## src/rtl/mem_port_arbiter.sv

```systemverilog
// Single-ported memory arbiter between instruction fetch and MEM-stage data access.
// One outstanding req/gnt/rvalid transaction; data has priority, bounded IF starvation.
module mem_port_arbiter #(
    parameter int unsigned ADDR_W     = 32,
    parameter int unsigned DATA_W     = 32,
    parameter int unsigned STARVE_MAX = 3
) (
    input  logic                  i_clk,
    input  logic                  i_reset,
    input  logic                  i_if_req,
    input  logic [ADDR_W-1:0]     i_if_addr,
    output logic [DATA_W-1:0]     o_if_rdata,
    output logic                  o_if_valid,
    input  logic                  i_d_read,
    input  logic                  i_d_write,
    input  logic [ADDR_W-1:0]     i_d_addr,
    input  logic [DATA_W-1:0]     i_d_wdata,
    input  logic [DATA_W/8-1:0]   i_d_wstrb,
    output logic [DATA_W-1:0]     o_d_rdata,
    output logic                  o_d_valid,
    output logic                  o_stall_if,
    output logic                  o_stall_mem,
    output logic                  o_mem_req,
    output logic                  o_mem_we,
    output logic [ADDR_W-1:0]     o_mem_addr,
    output logic [DATA_W-1:0]     o_mem_wdata,
    output logic [DATA_W/8-1:0]   o_mem_wstrb,
    input  logic                  i_mem_gnt,
    input  logic                  i_mem_rvalid,
    input  logic [DATA_W-1:0]     i_mem_rdata,
    output logic                  o_err_spur
);

    localparam int unsigned STRB_W = DATA_W / 8;
    localparam int unsigned CNT_W  = 4;

    typedef enum logic [1:0] {
        S_IDLE = 2'd0,
        S_REQ  = 2'd1,
        S_RESP = 2'd2
    } state_t;

    state_t              r_state;
    logic                r_owner_d;
    logic                r_mem_req;
    logic                r_mem_we;
    logic [ADDR_W-1:0]   r_mem_addr;
    logic [DATA_W-1:0]   r_mem_wdata;
    logic [STRB_W-1:0]   r_mem_wstrb;
    logic [DATA_W-1:0]   r_if_rdata;
    logic                r_if_valid;
    logic [DATA_W-1:0]   r_d_rdata;
    logic                r_d_valid;
    logic                r_err_spur;
    logic [CNT_W-1:0]    r_starve;

    state_t              w_state_nx;
    logic                w_owner_d_nx;
    logic                w_mem_req_nx;
    logic                w_mem_we_nx;
    logic [ADDR_W-1:0]   w_mem_addr_nx;
    logic [DATA_W-1:0]   w_mem_wdata_nx;
    logic [STRB_W-1:0]   w_mem_wstrb_nx;
    logic [DATA_W-1:0]   w_if_rdata_nx;
    logic                w_if_valid_nx;
    logic [DATA_W-1:0]   w_d_rdata_nx;
    logic                w_d_valid_nx;
    logic                w_err_spur_nx;
    logic [CNT_W-1:0]    w_starve_nx;

    logic                w_d_want;
    logic                w_if_want;
    logic                w_starved;
    logic                w_grant_d;
    logic                w_grant_if;

    // Requests eligible for arbitration: a port completing this cycle sits out one cycle.
    assign w_d_want   = (i_d_read | i_d_write) & ~r_d_valid;
    assign w_if_want  = i_if_req & ~r_if_valid;
    assign w_starved  = w_if_want & (r_starve == CNT_W'(STARVE_MAX));
    assign w_grant_d  = w_d_want & ~w_starved;
    assign w_grant_if = w_if_want & ~w_grant_d;

    // Next-state and next-register logic for the transaction sequencer.
    always_comb begin
        w_state_nx     = r_state;
        w_owner_d_nx   = r_owner_d;
        w_mem_req_nx   = r_mem_req;
        w_mem_we_nx    = r_mem_we;
        w_mem_addr_nx  = r_mem_addr;
        w_mem_wdata_nx = r_mem_wdata;
        w_mem_wstrb_nx = r_mem_wstrb;
        w_if_rdata_nx  = r_if_rdata;
        w_if_valid_nx  = 1'b0;
        w_d_rdata_nx   = r_d_rdata;
        w_d_valid_nx   = 1'b0;
        w_starve_nx    = r_starve;
        w_err_spur_nx  = r_err_spur | (i_mem_rvalid & (r_state != S_RESP));

        case (r_state)
            S_IDLE: begin
                if (!i_if_req) begin
                    w_starve_nx = '0;
                end
                if (w_grant_d) begin
                    w_state_nx     = S_REQ;
                    w_owner_d_nx   = 1'b1;
                    w_mem_req_nx   = 1'b1;
                    w_mem_we_nx    = i_d_write;
                    w_mem_addr_nx  = i_d_addr;
                    w_mem_wdata_nx = i_d_write ? i_d_wdata : '0;
                    w_mem_wstrb_nx = i_d_write ? i_d_wstrb : '0;
                    if (i_if_req && (r_starve != CNT_W'(STARVE_MAX))) begin
                        w_starve_nx = r_starve + CNT_W'(1);
                    end
                end else if (w_grant_if) begin
                    w_state_nx     = S_REQ;
                    w_owner_d_nx   = 1'b0;
                    w_mem_req_nx   = 1'b1;
                    w_mem_we_nx    = 1'b0;
                    w_mem_addr_nx  = i_if_addr;
                    w_mem_wdata_nx = '0;
                    w_mem_wstrb_nx = '0;
                    w_starve_nx    = '0;
                end
            end
            S_REQ: begin
                if (i_mem_gnt) begin
                    w_state_nx   = S_RESP;
                    w_mem_req_nx = 1'b0;
                end
            end
            S_RESP: begin
                if (i_mem_rvalid) begin
                    w_state_nx = S_IDLE;
                    if (r_owner_d) begin
                        w_d_valid_nx = 1'b1;
                        if (!r_mem_we) begin
                            w_d_rdata_nx = i_mem_rdata;
                        end
                    end else begin
                        w_if_valid_nx = 1'b1;
                        w_if_rdata_nx = i_mem_rdata;
                    end
                end
            end
            default: begin
                w_state_nx   = S_IDLE;
                w_mem_req_nx = 1'b0;
            end
        endcase
    end

    // State and output registers with synchronous reset.
    always_ff @(posedge i_clk) begin
        if (i_reset) begin
            r_state     <= S_IDLE;
            r_owner_d   <= 1'b0;
            r_mem_req   <= 1'b0;
            r_mem_we    <= 1'b0;
            r_mem_addr  <= '0;
            r_mem_wdata <= '0;
            r_mem_wstrb <= '0;
            r_if_rdata  <= '0;
            r_if_valid  <= 1'b0;
            r_d_rdata   <= '0;
            r_d_valid   <= 1'b0;
            r_err_spur  <= 1'b0;
            r_starve    <= '0;
        end else begin
            r_state     <= w_state_nx;
            r_owner_d   <= w_owner_d_nx;
            r_mem_req   <= w_mem_req_nx;
            r_mem_we    <= w_mem_we_nx;
            r_mem_addr  <= w_mem_addr_nx;
            r_mem_wdata <= w_mem_wdata_nx;
            r_mem_wstrb <= w_mem_wstrb_nx;
            r_if_rdata  <= w_if_rdata_nx;
            r_if_valid  <= w_if_valid_nx;
            r_d_rdata   <= w_d_rdata_nx;
            r_d_valid   <= w_d_valid_nx;
            r_err_spur  <= w_err_spur_nx;
            r_starve    <= w_starve_nx;
        end
    end

    assign o_mem_req   = r_mem_req;
    assign o_mem_we    = r_mem_we;
    assign o_mem_addr  = r_mem_addr;
    assign o_mem_wdata = r_mem_wdata;
    assign o_mem_wstrb = r_mem_wstrb;
    assign o_if_rdata  = r_if_rdata;
    assign o_if_valid  = r_if_valid;
    assign o_d_rdata   = r_d_rdata;
    assign o_d_valid   = r_d_valid;
    assign o_err_spur  = r_err_spur;
    assign o_stall_if  = i_if_req & ~r_if_valid;
    assign o_stall_mem = (i_d_read | i_d_write) & ~r_d_valid;

endmodule

```

## config.mk

```make
export PLATFORM = ihp-sg13g2
export DESIGN_NAME = mem_port_arbiter
export DESIGN_NICKNAME = d
export VERILOG_FILES = /design/src/rtl/mem_port_arbiter.sv
export SDC_FILE = /design/constraint.sdc
export NUM_CORES = 1
export LEC_CHECK = 0
export ABC_AREA = 1
export BUFFER_PORTS_ARGS = -buffer_cell sg13g2_buf_2
export CORE_UTILIZATION = 47
export DETAILED_ROUTE_END_ITERATION = 16
export GPL_TIMING_DRIVEN = 0
export HOLD_SLACK_MARGIN = 0.12
export PLACE_DENSITY_LB_ADDON = 0.1
export SLEW_MARGIN = 20
export SYNTH_ARGS = -nofsm -noshare
export SYNTH_HDL_FRONTEND = slang
export SYNTH_SLANG_ARGS = --single-unit
```

## constraint.sdc

```tcl
create_clock -name i_clk -period 1 [get_ports i_clk]
set_input_delay 0.05 -clock i_clk [delete_from_list [all_inputs] [get_ports i_clk]]
set_output_delay 0.05 -clock i_clk [all_outputs]
set_load 0.03 [all_outputs]
```

==> results.json, run 1 <==
{
  "status": "finished, violations left",
  "violations": "max-fanout violations, negative setup slack",
  "clock_latency_ns": 0.37,
  "min_period_ns": 1.21,
  "grt_pass1_vias": 8302,
  "drv_slew": 0,
  "final_common_cell": "buf_2",
  "vias": 8491,
  "power.leakage_nw": 553,
  "peakVddDrop_mv": 19.2,
  "top_usage_layer": "Metal2",
  "pwr-share-seq_pct": 44.7,
  "hold_slack_ns": 0.182,
  "diodes": 0,
  "crit_arrival_ns": 1.45,
  "fin_worst_skew_ns": 0.00902,
  "ys_warn_count": 1,
  "dieArea_sq_um": 42000,
  "overflow": 0,
  "area_growth_pct": 80.4,
  "cpPeakStageDelay_ns": 0.19,
  "endpoint_kind": "flop",
  "gr-usage-metal4_pct": 0.488,
  "wl_per_cell_um": 30.4,
  "period_share_pct": 121,
  "synthFlopType": "dfrbpq_1",
  "dieWidth_um": 205,
  "swShare_pct": 20.6,
  "grtUsagemetal3_pct": 18.4,
  "portBuffers": 277,
  "worstPathMaxFanout": 8,
  "drc": 0,
  "fin_nets": 1674,
  "dp_hpwl_um": 26400,
  "final_cell_mix": "buf_2 (289), tiehi (144), dlygate4sd3_1 (141)",
  "fin_ws_ns": -0.208,
  "drive_gt1_share_pct": 43.3,
  "die_h_um": 205,
  "wl_metal3_um": 18000,
  "reg2reg_from": "r_state[1]$_SDFFE_PP0P_",
  "cts_sinks": 144,
  "drv_fanout": 1,
  "wl_um": 47100,
  "finalSetupViolCount": 142,
  "track_usage_pct": 13.2,
  "synth.ff_latch_count": 144,
  "syn_avg_cell_area_sq_um": 16.9,
  "hold_start": "i_d_write",
  "min_path_cells": 7,
  "slew-limit-headroom_pct": 90.6,
  "numCtsBuffers": 49,
  "drt_iter0_drc": 551,
  "num_tap_cells": 0,
  "grt_pass1_wl_um": 62500,
  "cts_tree": "built",
  "slowest_stage": "dfrbpq_2",
  "critical_path.startpoint": "r_state[1]$_SDFFE_PP0P_",
  "route.metal4.wl_um": 4070,
  "maxCapViolCount": 0,
  "firstDrtPassIters": 4,
  "num_io_pins": 278,
  "antenna_found_initial": 0,
  "power.switching_mw": 3.84,
  "comb_power_share_pct": 17.6,
  "cts_root_buf": "buf_8",
  "via_per_inst": 5.48,
  "worst_setup_path_start_kind": "flop",
  "cts.clk_slew.worst_paths_ns": 0.03,
  "worst-slew-pin-transition_ns": 0.237,
  "hold_class": "in2reg",
  "htreeDepth": 5,
  "synth.distinct_cells": 28,
  "clockBufferDepth": 3,
  "r2r_cells": 10,
  "clockPowerShare_pct": 37.7,
  "grt_max_degree": 17,
  "p_int_mw": 14.8,
  "grt_setup_unrepaired": "yes",
  "wl_metal2_um": 25000,
  "dp_slack_ns": -0.836,
  "path_common_cell": "buf_16",
  "hold_viol_final": 0,
  "synth_area_sq_um": 13600,
  "maxClockFrequency_ghz": 0.828,
  "synth_cells": 802,
  "utilization_pct": 87.0,
  "rows": 44,
  "tns_ns": -16.82,
  "place_congestion": 0.579,
  "path_cells": "inv_4 -> nor2_2 -> nand3_1 -> or2_1 -> buf_8 -> buf_16 -> buf_16 -> buf_16 -> o21ai_1 -> a21oi_1",
  "seq_area_frac_synth_pct": 51.9,
  "critPathKind": "reg2reg",
  "crit_required_ns": 1.24,
  "start_util_pct": 48.2,
  "ant_nets": 0,
  "powerDensity_nw_per_um2": 759,
  "coreArea_sq_um": 28200,
  "grt.metal2_usage_pct": 36.1
}
-- layout make-up --
cell class	count	area (sq um)
flip-flops and latches	144	7070
repair buffers	546	7740
tie cells	144	1050
plain buffers	50	1210
multi-input cells	486	5180
clock inverters	16	87.1
inverters	114	664
clock buffers	49	1500
fillers	785	3680
-- sequential cells by signal, summed over array words and instances (netlist names) --
name	flops
o_mem_addr	32
r_owner_d	1
o_mem_wstrb	4
o_mem_req	1
o_if_valid	1
o_d_valid	1
o_d_rdata	32
o_err_spur	1
o_mem_wdata	32
r_state	2
o_if_rdata	32
r_starve	4
o_mem_we	1
-- cells by family (layout without fill, tap and decap cells) --
group	count (synthesis)	count (layout)	share of synthesized area, %
simple gates	279	279	20.7
compound gates	205	205	13.7
buf+inv	171	775	13.3
flops	144	144	51.9
xor+xnor	2	2	0.214
other cells	1	144	0.0534
-- Yosys cell counts, types with 2 or more instances --
| library cell | number | area share [%] |
|---|---|---|
| buf_2 | 7 | 0.47 |
| dfrbpq_1 | 144 | 52 |
| buf_4 | 11 | 1.2 |
| nand3_1 | 14 | 0.94 |
| o21ai_1 | 99 | 6.6 |
| nor3_1 | 6 | 0.40 |
| buf_1 | 15 | 0.80 |
| nor2b_2 | 60 | 5.6 |
| nor2_1 | 37 | 2.0 |
| inv_4 | 4 | 0.32 |
| nand2_1 | 66 | 3.5 |
| nor2b_1 | 44 | 2.9 |
| nor3_2 | 30 | 3.6 |
| inv_1 | 106 | 4.2 |
| buf_16 | 12 | 4.0 |
| buf_8 | 12 | 2.1 |
| nand2_2 | 14 | 1.1 |
| inv_2 | 4 | 0.21 |
| nand2b_1 | 3 | 0.20 |
| a21oi_1 | 105 | 7.0 |
| nor2_2 | 2 | 0.16 |
-- power by group through the flow --
stage	Combinational, mW	Sequential [mW]	Clock, mW
2_1_floorplan	1.03	8.59	0
3_3_place_gp	1.92	8.34	0
3_5_place_dp	2.02	8.35	0
4_1_cts	2.97	8.29	6.95
5_1_grt	3.45	8.32	7.34
6_report	3.28	8.31	7.02
-- worst max-delay path: cells and delay by family (launching register included) --
kind | cells | cell delay, ns
and+or+nand+nor | 3 | 0.34
buffers and inverters | 5 | 0.35
AOI/OAI and AO/OA | 2 | 0.21
DFF | 1 | 0.19
-- worst paths after layout --
| kind | endpoint | slack [ns] |
|---|---|---|
| hold / removal | o_mem_wdata[8]$_SDFFE_PP0P_ | 0.18 |
| hold reg to reg | o_d_rdata[28]$_SDFFE_PP0P_ | 0.29 |
| setup / recovery | o_d_rdata[12]$_SDFFE_PP0P_ | -0.21 |
| setup reg to reg | o_d_rdata[12]$_SDFFE_PP0P_ | -0.21 |
-- stage by stage --
stage               cells  cell area, sq um  power (mW)
detailed placement   1277             17500        10.4
global route         1549             24500        19.1
finish               1549             24500        18.6
floorplan             945             14600        9.63
CTS                  1539             23700        18.2
global placement     1222             17100        10.3
-- metal layers --
metal	share of wire [%]	up-vias
Metal1	-	4018
Metal2	53	4014
Metal3	38	457
Metal4	8.6	2
Metal5	0.019	-
-- timing repair --
action	4_1_cts	5_1_grt
endpoints found under the setup margin	140	144
gates cloned	0	0
setup buffers	61	30
pin swaps	86	77
gates resized for setup	237	100
hold buffers	141	0
endpoints found under the hold margin	142	0
Power figures use the tool's default switching activity.
==> inputs of run 2 (changes only) <==
ABC_CLOCK_PERIOD_IN_PS = 1000   (was default)
CAP_MARGIN = 20   (was default)
CORE_UTILIZATION = 30   (was 47)
==> run 2 against run 1 <==
Against the previous run: the flow still finishes with violations (max-fanout violations, negative setup slack); total power grew 0.40%; register-to-register slack about the same; global-route usage fell by 4.8 points; combinational power increased by 2%; cell count up 0.39%; critical path depth rose by 2; clock skew is 0.0043 ns higher; highest routed layer is now Metal4.
==> results.json, run 2 (synthesis results as in run 1) <==
{
  "coreArea_sq_um": 44100,
  "crit_arrival_ns": 1.45,
  "num_io_pins": 278,
  "hold_start": "i_reset",
  "r2r_cells": 12,
  "grt_setup_unrepaired": "yes",
  "dieWidth_um": 248,
  "period_share_pct": 121,
  "powerDensity_nw_per_um2": 748,
  "clockPowerShare_pct": 37.6,
  "numCtsBuffers": 49,
  "hold_class": "in2reg",
  "fillCellCount": 2351,
  "holdPathEnd": "o_d_rdata[30]$_SDFFE_PP0P_",
  "reg2reg_from": "r_state[0]$_SDFFE_PP0P_",
  "placedCellCount": 1277,
  "htreeDepth": 5,
  "drive_gt1_share_pct": 44.7,
  "comb_power_share_pct": 18.0,
  "vias": 7402,
  "diodes": 0,
  "overflow": 0,
  "cpPeakStageDelay_ns": 0.19,
  "grt_pass1_wl_um": 58600,
  "num_tap_cells": 0,
  "slew-limit-headroom_pct": 89.7,
  "worstPathMaxFanout": 7,
  "final_cells": 1555,
  "final_area_sq_um": 25000,
  "via_per_inst": 4.76,
  "cts_root_buf": "buf_8",
  "pwr-share-seq_pct": 44.4,
  "cts_tree": "built",
  "min_path_cells": 6,
  "status": "finished, violations left",
  "cts.clk_slew.worst_paths_ns": 0.03,
  "drt_iter0_drc": 274,
  "worst_setup_path_start_kind": "flop",
  "clockBufferDepth": 3,
  "reg2reg_slack_ns": -0.21,
  "maxCapViolCount": 0,
  "swShare_pct": 20.2,
  "area_growth_pct": 83.9,
  "ant_nets": 0,
  "drc": 0,
  "antenna_found_initial": 0,
  "power.leakage_nw": 1460,
  "drv_fanout": 1,
  "hold_viol_final": 0,
  "slowest_stage": "dfrbpq_2",
  "cts_sinks": 144,
  "min_period_ns": 1.21,
  "drv_slew": 0,
  "wl_um": 40000,
  "violations": "max-fanout violations, negative setup slack",
  "clock_latency_ns": 0.37,
  "path_common_cell": "buf_16",
  "start_util_pct": 30.8,
  "critPathKind": "reg2reg",
  "finalPower_mw": 18.7,
  "power.switching_mw": 3.78,
  "fin_ws_ns": -0.205,
  "post_dp_cell_area_sq_um": 17500,
  "firstDrtPassIters": 4,
  "track_usage_pct": 8.42,
  "fin_nets": 1680,
  "final_cell_mix": "buf_2 (287), tiehi (144), dlygate4sd3_1 (140)",
  "final_common_cell": "buf_2",
  "dieArea_sq_um": 61400,
  "grt_pass1_vias": 8028,
  "multiInputGateArea_sq_um": 5240,
  "maxClockFrequency_ghz": 0.830,
  "area.sequential_sq_um": 7070,
  "finalSetupViolCount": 142,
  "die_h_um": 248,
  "place_congestion": 0.541,
  "worst_r2r_endpoint": "o_mem_wdata[6]$_SDFFE_PP0P_",
  "crit_required_ns": 1.25,
  "p_int_mw": 14.9,
  "portBuffers": 277,
  "dp_hpwl_um": 28800,
  "grt_max_degree": 17,
  "path_cells": "nand2b_2 -> inv_2 -> nand2_2 -> buf_8 -> buf_16 -> buf_16 -> buf_16 -> buf_16 -> buf_16 -> nor3_2 -> nor2b_2 -> nor2b_2",
  "rows": 55,
  "fin_worst_skew_ns": 0.0133,
  "endpoint_kind": "flop",
  "wl_per_cell_um": 25.7,
  "peakVddDrop_mv": 11.2,
  "worst-slew-pin-transition_ns": 0.259
}
[run 2: metrics by stage]
stage	TNS (ns)	setup WS (ns)	hold WS (ns)	utilization (%)
5_1_grt	-29.34	-0.300	0.148	56.6
6_report	-16.70	-0.205	0.147	56.6
4_1_cts	-11.57	-0.168	0.131	54.5
3_3_place_gp	-5.69	-0.0838	0.192	38.9
2_1_floorplan	-1.23	-0.0409	0.106	-
3_5_place_dp	-76.44	-0.893	0.197	39.8
[run 2: worst max-delay path: cells and delay by family, from the launching register on]
family / cells / cell delay (ns)
and+or+nand+nor: 5 / 0.38
DFF: 1 / 0.19
buffers and inverters: 7 / 0.51
[run 2: power groups by stage]
stage / Clock, mW / Sequential, mW / Combinational [mW]
final: 7.02 / 8.29 / 3.36
after global placement: 0 / 8.35 / 1.97
after floorplan: 0 / 8.59 / 1.03
after global routing: 7.42 / 8.31 / 3.58
after detailed placement: 0 / 8.35 / 2.07
after CTS: 7.11 / 8.29 / 3.13
[run 2: area by class of cell]
class                   count  share of cell area (%)
clock buffers              49                    6.02
inverters                 114                    2.62
plain buffers              48                    4.87
clock inverters            16                   0.349
flip-flops and latches    144                    28.3
repair buffers            554                    32.7
tie cells                 144                    4.18
multi-input cells         486                    21.0
[run 2: metal layers]
metal	GRT usage, %	wire [um]	share of wire (%)
Metal5	0	0	0
Metal4	0.120	827	2.1
Metal3	13.3	17100	43
Metal2	21.1	22100	55
[run 2: what timing repair did]
action	in CTS	in global routing
hold endpoints to repair	141	3
hold buffers	140	1
setup buffers	65	27
setup endpoints to repair	141	145
resized for setup	270	104
pin swaps	88	64
[run 2: worst max-delay path by stage]
stage	slack (ns)	endpoint	start
CTS	-0.17	o_mem_wdata[6]$_SDFFE_PP0P_	o_d_valid$_SDFF_PP0_
floorplan	-0.04	o_mem_wdata[0]$_SDFFE_PP0P_	o_if_valid$_SDFF_PP0_
detailed placement	-0.89	o_mem_wstrb[0]$_SDFFE_PP0P_	r_state[0]$_SDFFE_PP0P_
global route	-0.30	o_mem_wdata[25]$_SDFFE_PP0P_	o_if_valid$_SDFF_PP0_
global placement	-0.08	o_if_rdata[6]$_SDFFE_PP0P_	i_reset
finish	-0.21	o_mem_wdata[6]$_SDFFE_PP0P_	r_state[0]$_SDFFE_PP0P_
==> inputs of run 3 (changes only) <==
CORE_UTILIZATION = 37   (was 30)
==> run 3 against run 2 <==
Against the previous run: the run still ends with max-fanout violations, negative setup slack unresolved; critical path depth is 1 lower; combinational power grew 4%; non-clock buffer count grew 14; clock power is 1% lower; largest power group unchanged; highest routed layer unchanged.
==> results.json, run 3 (synthesis results as in run 1) <==
{
  "tns_ns": -19.53,
  "drv_slew": 0,
  "numCtsBuffers": 49,
  "fin_nets": 1694,
  "firstDrtPassIters": 4,
  "ant_nets": 0,
  "worst-slew-pin-transition_ns": 0.241,
  "reg2reg_slack_ns": -0.21,
  "final_cells": 1569,
  "via_per_inst": 4.87,
  "final_cell_mix": "buf_2 (286), tiehi (144), dlygate4sd3_1 (141)",
  "drt_iter0_drc": 471,
  "coreArea_sq_um": 36100,
  "drive_gt1_share_pct": 44.7,
  "cts_tree": "built",
  "endpoint_kind": "flop",
  "power.switching_mw": 3.74,
  "drv_fanout": 1,
  "dp_hpwl_um": 27500,
  "wl_metal2_um": 22200,
  "fin_worst_skew_ns": 0.0182,
  "grt_max_degree": 17,
  "die_h_um": 227,
  "period_share_pct": 121,
  "crit_required_ns": 1.25,
  "area_growth_pct": 85.8,
  "wl_um": 39900,
  "maxCapViolCount": 0,
  "htreeDepth": 5,
  "hold_viol_final": 0,
  "cp_top_family": "buffers and inverters",
  "wl_per_cell_um": 25.4,
  "num_io_pins": 278,
  "fillCellCount": 1592,
  "comb_power_share_pct": 18.6,
  "place_congestion": 0.572,
  "track_usage_pct": 9.99,
  "utilization_pct": 69.9,
  "grt_pass1_vias": 8036,
  "crit_arrival_ns": 1.46,
  "placedCellCount": 1277,
  "critPathKind": "reg2reg",
  "num_tap_cells": 0,
  "finalSetupViolCount": 141,
  "cts_sinks": 144,
  "powerDensity_nw_per_um2": 742,
  "slowest_stage": "dfrbpq_2",
  "dp_slack_ns": -0.880,
  "grt_pass1_wl_um": 58300,
  "worst_setup_path_start_kind": "flop",
  "portBuffers": 277,
  "path_cells": "inv_4 -> nor2_2 -> nand3_1 -> buf_1 -> or2_1 -> buf_8 -> buf_16 -> buf_1 -> buf_8 -> o21ai_1 -> a21oi_1",
  "cp_num_buf_inv": 6,
  "vias": 7642,
  "diodes": 0,
  "drc": 0,
  "p_int_mw": 15.0,
  "post_dp_cell_area_sq_um": 17500,
  "clock_latency_ns": 0.38,
  "dieArea_sq_um": 51300,
  "violations": "max-fanout violations, negative setup slack",
  "start_util_pct": 37.6,
  "cts_root_buf": "buf_8",
  "final_common_cell": "buf_2",
  "fin_ws_ns": -0.213,
  "maxClockFrequency_ghz": 0.824,
  "route.metal4.wl_um": 1060,
  "cpPeakStageDelay_ns": 0.19,
  "clockBufferDepth": 3,
  "wl_metal3_um": 16700,
  "clockPowerShare_pct": 37.1,
  "slew-limit-headroom_pct": 90.4,
  "worstPathMaxFanout": 7,
  "power.leakage_nw": 974,
  "overflow": 0,
  "rows": 50,
  "grt_setup_unrepaired": "yes",
  "dieWidth_um": 227,
  "status": "finished, violations left",
  "pwr-share-seq_pct": 44.3,
  "peakVddDrop_mv": 9.89,
  "swShare_pct": 19.9,
  "cts.clk_slew.worst_paths_ns": 0.03,
  "hold_class": "in2reg",
  "min_period_ns": 1.21,
  "final_area_sq_um": 25200,
  "antenna_found_initial": 0
}
==> run 3: layer usage <==
layer	part of all wire [%]	global-route usage, %
Metal3	42	15.1
Metal4	2.7	0.111
Metal5	0	0
Metal2	56	25.9
==> run 3: tightest hold or removal path, stage by stage <==
cell           delay (ns)
buf_2                0.07
dlygate4sd3_1        0.37
a221oi_1             0.04
==> run 3: power by group through the flow <==
stage	clock, mW	combinational (mW)	sequential (mW)
6_report	6.95	3.48	8.30
5_1_grt	7.38	3.68	8.31
4_1_cts	7.02	3.05	8.29
3_5_place_dp	0	2.04	8.35
3_3_place_gp	0	1.95	8.35
2_1_floorplan	0	1.03	8.59
==> run 3: area by class of cell <==
cell class	instances	area [sq um]	share of cell area, %
flip-flops and latches	144	7070	28.0
clock buffers	49	1500	5.96
multi-input cells	486	5280	20.9
clock inverters	16	87.1	0.345
plain buffers	50	1340	5.32
repair buffers	566	8230	32.6
inverters	114	677	2.68
tie cells	144	1050	4.14
==> run 3: what timing repair did <==
action | in CTS | in global routing
hold buffers | 141 | 0
pin swaps | 83 | 99
setup endpoints to repair | 141 | 143
setup buffers | 68 | 42
gates resized for setup | 274 | 132
endpoints found under the hold margin | 142 | 0
==> run 3: worst paths after layout <==
| path | start | end | cells past startpoint |
|---|---|---|---|
| worst min-delay path | i_reset | o_mem_req$_SDFFE_PP0P_ | 3 |
| worst max-delay path | r_state[1]$_SDFFE_PP0P_ | o_d_rdata[1]$_SDFFE_PP0P_ | 11 |
| worst max register to register | r_state[1]$_SDFFE_PP0P_ | o_d_rdata[1]$_SDFFE_PP0P_ | 11 |
| worst min register to register | o_d_rdata[17]$_SDFFE_PP0P_ | o_d_rdata[17]$_SDFFE_PP0P_ | 2 |
==> run 3: per-stage QoR <==
step | hold slack, ns | total power, mW
2_1_floorplan | 0.106 | 9.63
3_3_place_gp | 0.194 | 10.3
3_5_place_dp | 0.204 | 10.4
4_1_cts | 0.166 | 18.4
5_1_grt | 0.176 | 19.4
6_report | 0.195 | 18.7
